`src/rtl/traffic_pkg.sv`:
```
// Shared encodings for the intersection front-end and controller: debounce
// states, light codes and controller state codes.
package traffic_pkg;

  typedef enum logic [1:0] {
    S_LO = 2'd0,
    P_HI = 2'd1,
    S_HI = 2'd2,
    P_LO = 2'd3
  } db_state_e;

  typedef enum logic [1:0] {
    NAN   = 2'd0,
    GREEN = 2'd1,
    YEL   = 2'd2,
    RED   = 2'd3
  } light_e;

  typedef enum logic [2:0] {
    CS_NS_GO    = 3'd0,
    CS_NS_SLOW  = 3'd1,
    CS_ALL_RED1 = 3'd2,
    CS_EW_GO    = 3'd3,
    CS_EW_SLOW  = 3'd4,
    CS_ALL_RED2 = 3'd5,
    CS_WALK     = 3'd6
  } ctrl_state_e;

  // Accepted level is high while settled high or while a fall is still pending.
  function automatic logic db_level(input db_state_e s);
    return (s == S_HI) || (s == P_LO);
  endfunction

endpackage

```
`src/rtl/debounce_filter.sv`:
```
// Four-state debounce filter for one synchronised input: accepts a level change
// only after DEBOUNCE_CYCLES consecutive stable samples; registered level and rise.
module debounce_filter
  import traffic_pkg::*;
#(
  parameter int DEBOUNCE_CYCLES = 1000000
) (
  input  logic clk,
  input  logic reset,
  input  logic in_s,
  output logic level,
  output logic rise
);

  localparam int CNT_W = $clog2(DEBOUNCE_CYCLES + 1);
  localparam logic [CNT_W-1:0] CNT_LAST = CNT_W'(DEBOUNCE_CYCLES - 1);
  localparam logic [CNT_W-1:0] CNT_ONE  = CNT_W'(1);

  db_state_e        r_state;
  db_state_e        w_state_nxt;
  logic [CNT_W-1:0] r_cnt;
  logic [CNT_W-1:0] w_cnt_nxt;
  logic             r_level;
  logic             r_rise;
  logic             w_level_nxt;

  always_ff @(posedge clk or negedge reset) begin
    if (!reset) begin
      r_state <= S_LO;
      r_cnt   <= '0;
      r_level <= 1'b0;
      r_rise  <= 1'b0;
    end else begin
      r_state <= w_state_nxt;
      r_cnt   <= w_cnt_nxt;
      r_level <= w_level_nxt;
      r_rise  <= w_level_nxt & ~r_level;
    end
  end

  always_comb begin
    w_state_nxt = r_state;
    w_cnt_nxt   = r_cnt;
    case (r_state)
      S_LO: begin
        if (in_s) begin
          if (DEBOUNCE_CYCLES == 1) begin
            w_state_nxt = S_HI;
          end else begin
            w_state_nxt = P_HI;
            w_cnt_nxt   = CNT_ONE;
          end
        end
      end
      P_HI: begin
        if (!in_s) begin
          w_state_nxt = S_LO;
          w_cnt_nxt   = '0;
        end else if (r_cnt == CNT_LAST) begin
          w_state_nxt = S_HI;
          w_cnt_nxt   = '0;
        end else begin
          w_cnt_nxt = r_cnt + CNT_ONE;
        end
      end
      S_HI: begin
        if (!in_s) begin
          if (DEBOUNCE_CYCLES == 1) begin
            w_state_nxt = S_LO;
          end else begin
            w_state_nxt = P_LO;
            w_cnt_nxt   = CNT_ONE;
          end
        end
      end
      P_LO: begin
        if (in_s) begin
          w_state_nxt = S_HI;
          w_cnt_nxt   = '0;
        end else if (r_cnt == CNT_LAST) begin
          w_state_nxt = S_LO;
          w_cnt_nxt   = '0;
        end else begin
          w_cnt_nxt = r_cnt + CNT_ONE;
        end
      end
      default: begin
        w_state_nxt = S_LO;
        w_cnt_nxt   = '0;
      end
    endcase
    w_level_nxt = db_level(w_state_nxt);
  end

  assign level = r_level;
  assign rise  = r_rise;

endmodule

```
`src/rtl/traffic_input_conditioner.sv`:
```
// Front end for the intersection controller: input synchronisers, debounce,
// sticky walk request and the state-advance tick enable.
// Optional walk lockout after acknowledge: define TRAFFIC_WALK_LOCKOUT_EN.
module traffic_input_conditioner
  import traffic_pkg::*;
#(
  parameter int DIV_COUNT       = 100000000,
  parameter int DEBOUNCE_CYCLES = 1000000,
  parameter int LOCKOUT_TICKS   = 5
) (
  input  logic clk,
  input  logic reset,
  input  logic sensor_raw,
  input  logic walk_raw,
  input  logic walk_ack,
  output logic tick,
  output logic sensor_db,
  output logic walk_press,
  output logic walk_req
);

  localparam int TICK_W = $clog2(DIV_COUNT);
  localparam logic [TICK_W-1:0] TICK_LAST = TICK_W'(DIV_COUNT - 1);
  localparam logic [TICK_W-1:0] TICK_PRE  = TICK_W'(DIV_COUNT - 2);
  localparam logic [TICK_W-1:0] TICK_ONE  = TICK_W'(1);

  if (DIV_COUNT < 2) begin : g_bad_div
    $error("DIV_COUNT must be at least 2");
  end
  if (DEBOUNCE_CYCLES < 1) begin : g_bad_db
    $error("DEBOUNCE_CYCLES must be at least 1");
  end
  if (LOCKOUT_TICKS < 1) begin : g_bad_lock
    $error("LOCKOUT_TICKS must be at least 1");
  end

  logic              r_sensor_s1;
  logic              r_sensor_s2;
  logic              r_walk_s1;
  logic              r_walk_s2;
  logic              w_sensor_level;
  logic              w_sensor_rise_unused;
  logic              w_walk_level_unused;
  logic              w_walk_rise;
  logic [TICK_W-1:0] r_tick_cnt;
  logic              r_tick;
  logic              r_walk_press;
  logic              r_walk_req;
  logic              w_walk_req_nxt;

  always_ff @(posedge clk or negedge reset) begin
    if (!reset) begin
      r_sensor_s1 <= 1'b0;
      r_sensor_s2 <= 1'b0;
      r_walk_s1   <= 1'b0;
      r_walk_s2   <= 1'b0;
    end else begin
      r_sensor_s1 <= sensor_raw;
      r_sensor_s2 <= r_sensor_s1;
      r_walk_s1   <= walk_raw;
      r_walk_s2   <= r_walk_s1;
    end
  end

  debounce_filter #(
    .DEBOUNCE_CYCLES(DEBOUNCE_CYCLES)
  ) u_sensor_db (
    .clk  (clk),
    .reset(reset),
    .in_s (r_sensor_s2),
    .level(w_sensor_level),
    .rise (w_sensor_rise_unused)
  );

  debounce_filter #(
    .DEBOUNCE_CYCLES(DEBOUNCE_CYCLES)
  ) u_walk_db (
    .clk  (clk),
    .reset(reset),
    .in_s (r_walk_s2),
    .level(w_walk_level_unused),
    .rise (w_walk_rise)
  );

  // Tick is registered one count early so it is high while the counter sits at its last value.
  always_ff @(posedge clk or negedge reset) begin
    if (!reset) begin
      r_tick_cnt <= '0;
      r_tick     <= 1'b0;
    end else begin
      r_tick_cnt <= (r_tick_cnt == TICK_LAST) ? '0 : r_tick_cnt + TICK_ONE;
      r_tick     <= (r_tick_cnt == TICK_PRE);
    end
  end

`ifdef TRAFFIC_WALK_LOCKOUT_EN
  localparam int LOCK_W = $clog2(LOCKOUT_TICKS + 1);
  localparam logic [LOCK_W-1:0] LOCK_LOAD = LOCK_W'(LOCKOUT_TICKS);
  localparam logic [LOCK_W-1:0] LOCK_ONE  = LOCK_W'(1);

  logic [LOCK_W-1:0] r_lock_cnt;

  always_ff @(posedge clk or negedge reset) begin
    if (!reset) begin
      r_lock_cnt <= '0;
    end else if (walk_ack) begin
      r_lock_cnt <= LOCK_LOAD;
    end else if (r_tick && (r_lock_cnt != '0)) begin
      r_lock_cnt <= r_lock_cnt - LOCK_ONE;
    end
  end

  // Ack dominates: a press landing with the ack is swallowed by the new lockout.
  always_comb begin
    w_walk_req_nxt = r_walk_req;
    if (walk_ack) begin
      w_walk_req_nxt = 1'b0;
    end else if (r_walk_press && (r_lock_cnt == '0)) begin
      w_walk_req_nxt = 1'b1;
    end
  end
`else
  // Press dominates so a press during the walk phase queues the next one.
  always_comb begin
    w_walk_req_nxt = r_walk_req;
    if (r_walk_press) begin
      w_walk_req_nxt = 1'b1;
    end else if (walk_ack) begin
      w_walk_req_nxt = 1'b0;
    end
  end
`endif

  always_ff @(posedge clk or negedge reset) begin
    if (!reset) begin
      r_walk_press <= 1'b0;
      r_walk_req   <= 1'b0;
    end else begin
      r_walk_press <= w_walk_rise;
      r_walk_req   <= w_walk_req_nxt;
    end
  end

  assign tick       = r_tick;
  assign sensor_db  = w_sensor_level;
  assign walk_press = r_walk_press;
  assign walk_req   = r_walk_req;

endmodule

```
`config.mk`:
```
export PLATFORM = ihp-sg13g2
export DESIGN_NAME = traffic_input_conditioner
export DESIGN_NICKNAME = d
export VERILOG_FILES = /design/src/rtl/traffic_pkg.sv /design/src/rtl/debounce_filter.sv /design/src/rtl/traffic_input_conditioner.sv
export SDC_FILE = /design/constraint.sdc
export NUM_CORES = 1
export LEC_CHECK = 0
export BUFFER_PORTS_ARGS = -buffer_cell sg13g2_buf_2
export CAP_MARGIN = 20
export CORE_ASPECT_RATIO = 1.2
export CORE_MARGIN = 20
export CORE_UTILIZATION = 35
export DETAILED_ROUTE_END_ITERATION = 8
export GPL_TIMING_DRIVEN = 0
export SLEW_MARGIN = 15
export SYNTH_ARGS = -nofsm -noshare
export SYNTH_HDL_FRONTEND = slang
export SYNTH_SLANG_ARGS = --single-unit
```
`constraint.sdc`:
```
create_clock -name clk -period 1.65 [get_ports clk]
set_clock_uncertainty 0.05 [all_clocks]
set_input_delay 0.0825 -clock clk [delete_from_list [all_inputs] [get_ports clk]]
set_output_delay 0.0825 -clock clk [all_outputs]
set_load 0.02 [all_outputs]
```
==> Word level (Yosys, flattened, before mapping) <==
Index checks and enable logic that the tools add are counted.
{ "word_totals": {"reg_bits": 81, "latch_bits": 0, "ram_bits": 0, "mem_bits_ro": 0, "output_inout_bits": 4, "elab_cells": 74, "memories": 0} }
{ "classes": {"addsub": 3, "n_mul": 0, "div": 0, "n_lt_le_gt_ge": 0, "n_eq_ne": 18, "shift": 0, "muxes": 29, "bitwise": 2, "reduce_logical": 7} }
{ "ops": {"columns": ["op", "count"], "rows": [
  ["$mux W20", 10],
  ["$pmux W20 S4", 2],
  ["$eq A27 B27 Y1 const B", 2],
  ["$add A20 B1 Y20 const B", 2],
  ["$eq A20 B20 Y1 const B", 2],
  ["$add A27 B1 Y27 const B", 1],
  ["$mux W27", 1],
  ["$mux W2", 12],
  ["$eq A2 B2 Y1 const B", 8],
  ["$pmux W2 S4", 2],
  ["$ne A2 B2 Y1 const B", 4],
  ["$eq A2 B1 Y1 const B", 2],
  ["$logic_not A2 Y1", 2],
  ["$reduce_and A2 Y1", 2],
  ["$logic_or A1 B1 Y1", 2],
  ["$mux W1", 2],
  ["$reduce_bool A2 Y1", 1],
  ["$and A1 B1 Y1", 1],
  ["$not A1 Y1", 1]
]} }

==> Depth between registers and ports, before layout <==
{ "depth": {"word_depth": 7, "ltp_mapped": 8, "mapped_depth_nobuf": 5} }

==> Cells and area by module <==
Synthesis repeated with hierarchy kept, for this count alone.
{ "unflattened": {"hier_cells": 436, "area_unflattened_um2": 7495.2} }
{ "by_module_without_submodules": {"columns": ["mod", "instances", "cells_per_inst", "area_each_um2", "seq_area_each_um2"], "rows": [
  ["debounce_filter", 2, 143, 2284.3, 1126.7],
  ["traffic_input_conditioner", 1, 150, 2926.6, 1665.6]
]} }

==> Least setup slack after synthesis <==
Ideal clock, no wire load.
{ "synth_timing": {"kind": "reg2reg", "from": "register u_walk_db.r_cnt[0]", "to": "register u_walk_db.r_level (netlist: u_walk_db.level)", "setup_ps": 118, "arrival_ps": 1129, "required_ps": 1482, "slack_ps": 353, "path_stages_with_launch": 8, "n_path_buf": 2, "period_less_slack_ps": 1297, "cell_sequence": "dfrbpq_1 -> buf_8 -> and3_2 -> buf_8 -> nand4_1 -> or4_1 -> or2_1 -> mux2_1"} }
{ "synth_via": {"elab_chain_cells": 6, "elab_cells_between_ends": 9, "classes_between": "3 x eq/ne; 5 x mux; 1 x reduce/logical"} }
{ "synth_lines": {"columns": ["item", "line_no", "text"], "rows": [
  ["start: declaration", "debounce_filter.sv:21", "logic [CNT_W-1:0] r_cnt;"],
  ["start signal: assignment", "debounce_filter.sv:35", "r_cnt <= w_cnt_nxt;"],
  ["$eq A20 B20 Y1 *", "debounce_filter.sv:59, debounce_filter.sv:80", null],
  ["$mux W2, on equally long branches", "debounce_filter.sv:80, debounce_filter.sv:59", null],
  ["$mux W2, on equally long branches", "debounce_filter.sv:77, debounce_filter.sv:56", null],
  ["$pmux W2 S4 *", "debounce_filter.sv:44", "case (r_state)"],
  ["$eq A2 B2 Y1", "traffic_pkg.sv:31", "return (s == S_HI) || (s == P_LO);"],
  ["$logic_or A1 B1 Y1 *", "traffic_pkg.sv:31", null],
  ["named net u_walk_db.w_level_nxt", "debounce_filter.sv:25", "logic w_level_nxt;"],
  ["end signal: assignment", "debounce_filter.sv:36", "r_level <= w_level_nxt;"],
  ["end: declaration", "debounce_filter.sv:23", "logic r_level;"]
]} }
Mark *: on every way through the listed nets, which the timed path passes. The rest lies on a longest branch.
A chain may end at the register's enable or synchronous reset.

==> impl_metrics.py <==
metrics = {
    "run_status": {
        "status": "finished, violations left",
        "violations": "fanout limit",
    },
    "critical_path": {
        "path_cells": "xnor2_1, nor2_1, buf_1, buf_1, buf_1, buf_1, nand4_1, nand3_1",
        "crit_required_ns": 1.77,
        "cp.arrival_ns": 1.59,
        "crit_path_end_kind": "register",
        "critPathKind": "register to register",
        "crit_path_max_fanout": 8,
        "cpMaxStageDelayCell": "buf_1",
        "slowest_delay_ns": 0.22,
        "worst_setup_path_start_kind": "register",
        "cp_common_cell": "buf_1",
    },
    "synth": {
        "synth_cell_type_count": 31,
        "yosysTopAreaCell": "dfrbpq_1",
        "syn_area_um2": 7550,
        "synth_nets": 465,
        "avgSynthCellArea_um2": 16.4,
        "ys_seq_elements": 79,
        "ys.flop_type": "dfrbpq_1",
        "synth_area_leaders": "dfrbpq_1 51%, nand3_1 4.7%, xnor2_1 4.4%",
        "synthCells": 460,
        "seq_area_frac_synth": 0.512,
        "synthDominantCellAreaShare": 0.512,
        "ys.warnings.count": 1,
    },
    "cts": {
        "clkSinkCount": 79,
        "tritoncts": "built",
        "cts_made_buffers": 17,
        "clock_path_buffers": 2,
        "cts-root-buf": "buf_8",
        "htreeDepth": 4,
        "clk_pin_slew_ns": 0.03,
        "clock_latency_ns": 0.30,
    },
    "placement": {
        "port-buffer-count": 8,
        "placed_cells": 496,
        "place_congestion": 0.477,
        "preCtsSetupSlack_ns": 0.0553,
        "dpl.hpwl_um": 9280,
    },
    "timing": {
        "setup_tns_ns": 0,
        "final_max_slew_viol_count": 0,
        "fin_ws_ns": 0.177,
        "fanout_violations": 1,
        "max_slew_margin": 0.860,
        "post-route-min-period_ns": 1.47,
        "max_freq_mhz": 679,
        "rsz0062_at_grt": "false",
        "worstMarginPinSlew_ns": 0.350,
        "finalCritPeriodShare": 0.893,
        "finalHoldViolations": 0,
        "final-setup-viol-count": 0,
    },
    "final_layout": {
        "drive_above_1_share": 0.0867,
        "regArea_um2": 3870,
        "final_nets": 525,
        "insertedDiodeCount": 0,
        "final_cells": 519,
        "multi_input_area_um2": 3250,
        "syn2layout_area_growth_pct": 14.6,
        "fillCellCount": 1246,
        "final_core_util": 0.417,
    },
    "floorplanning": {
        "dieArea_um2": 35000,
        "row_count": 41,
        "die_h_um": 201,
        "initial_utilization": 0.364,
        "die_x_um": 174,
        "fp.coreArea_um2": 20800,
        "n_tap_cell": 0,
        "io_pins": 9,
    },
    "flow_run": {
        "drv_cap": 0,
    },
    "global_route": {
        "grt_max_degree": 17,
        "grt_pass1_vias": 3448,
        "grt_antenna_before_repair": 0,
        "grt_pass1_wl_um": 20900,
        "grt_usage": 0.0513,
        "overflow": 0,
    },
    "drt": {
        "routedWlPerCell_um": 24.0,
        "drc_errors": 0,
        "route.vias.total": 3567,
        "dr.pass1.iters": 4,
        "ant_nets": 0,
        "via_per_inst": 6.87,
        "wirelength_um": 12500,
        "first_iter_violations": 217,
    },
    "power_and_ir_drop": {
        "power_leakage_nw": 806,
        "power.total_w": 0.00479,
        "power.density_nw_per_um2": 554,
        "ir_worst_vdd_mv": 10.0,
    },
    "min_path": {
        "hp-class": "input port to async pin",
    },
}
final cells by class:
cell class / instances / share of cell area
Clock inverter: 1 / 0.000629
Inverter: 23 / 0.0145
Sequential cell: 79 / 0.447
Clock buffer: 17 / 0.0866
Timing Repair Buffer: 41 / 0.0398
Buffer: 32 / 0.0359
Multi-Input combinational cell: 326 / 0.375
registers in the layout, indices dropped and copies added, names as in the netlist:
name / count
r_walk_s1: 1
u_walk_db.r_state: 1
walk_req: 1
r_tick_cnt: 27
u_sensor_db.r_cnt: 20
r_walk_s2: 1
u_walk_db.rise: 1
u_walk_db.r_cnt: 20
u_sensor_db.r_state: 1
u_walk_db.level: 1
tick: 1
r_sensor_s1: 1
walk_press: 1
u_sensor_db.level: 1
r_sensor_s2: 1
path summary, 6_finish.rpt:
check / start / end / slack, ns / cells past startpoint
setup / recovery: u_sensor_db.level$_DFF_PN0_ / u_sensor_db.r_cnt[18]$_DFFE_PN0P_ / 0.18 / 8
hold / removal: reset / u_walk_db.r_cnt[1]$_DFFE_PN0P_ / 0.1 / 2
setup reg to reg: u_sensor_db.level$_DFF_PN0_ / u_sensor_db.r_cnt[18]$_DFFE_PN0P_ / 0.18 / 8
hold reg to reg: u_walk_db.rise$_DFF_PN0_ / walk_press$_DFF_PN0_ / 0.14 / 0
max in group asynchronous: reset / u_walk_db.r_cnt[11]$_DFFE_PN0P_ / 0.90 / 4
min in group clk: u_walk_db.rise$_DFF_PN0_ / walk_press$_DFF_PN0_ / 0.14 / 0
timing repair:
action / CTS / global route
endpoints found under the setup margin: 0 / 8
setup buffers: 0 / 2
gates resized for setup: 0 / 3
endpoints found under the hold margin: 3 / 0
hold buffers: 3 / 0
worst max-delay path, delay by kind of cell, from the launching register on:
| kind | cells | cell delay (ns) |
|---|---|---|
| simple gates | 3 | 0.28 |
| buf+inv | 4 | 0.66 |
| flops | 1 | 0.21 |
| xor+xnor | 1 | 0.14 |
Yosys cell counts, types with 13 or more instances:
cell type / count
nor4_1: 13
buf_1: 19
inv_1: 23
nand4_1: 30
nor2_1: 40
o21ai_1: 36
dfrbpq_1: 79
xnor2_1: 23
nand3_1: 39
a21oi_1: 16
nand2_1: 45
nor3_1: 18
per-layer routing:
| layer | track usage | part of all wire | wire length [um] | vias up |
|---|---|---|---|---|
| Metal5 | 0 | 0 | 0 | - |
| Metal4 | 0 | 0.042 | 518 | 0 |
| Metal3 | 0.0756 | 0.42 | 5290 | 117 |
| Metal2 | 0.138 | 0.53 | 6650 | 1654 |
| Metal1 | - | - | - | 1796 |
stage by stage:
stage          hold WS, ns  area, um^2
5_1_grt             0.0852        8650
3_3_place_gp         0.124        7630
6_report            0.0993        8650
3_5_place_dp         0.124        7830
2_1_floorplan       0.0647        7550
4_1_cts             0.0904        8630
placed cells by master (no fill, tap or decap), types with 13 or more instances in the layout:
| cell type | instances |
|---|---|
| dfrbpq_1 | 79 |
| buf_1 | 46 |
| nand2_1 | 45 |
| nor2_1 | 40 |
| nand3_1 | 39 |
| o21ai_1 | 36 |
| nand4_1 | 30 |
| inv_1 | 24 |
| xnor2_1 | 23 |
| buf_2 | 19 |
| nor3_1 | 18 |
| a21oi_1 | 16 |
| buf_16 | 16 |
| nor4_1 | 13 |
power breakdown:
group / switching (W) / internal (W)
Combinational: 0.0000834 / 0.0000413
Clock: 0.000604 / 0.00145
Sequential: 0.0000117 / 0.00260
Total: 0.000700 / 0.00409
logic make-up after synthesis:
kind of cell	share of synthesized area
simple gates	0.279
compound gates	0.0809
mux	0.00480
buf+inv	0.0577
flops	0.512
xor+xnor	0.0653
Note: power is estimated with default switching activity, not from simulation.
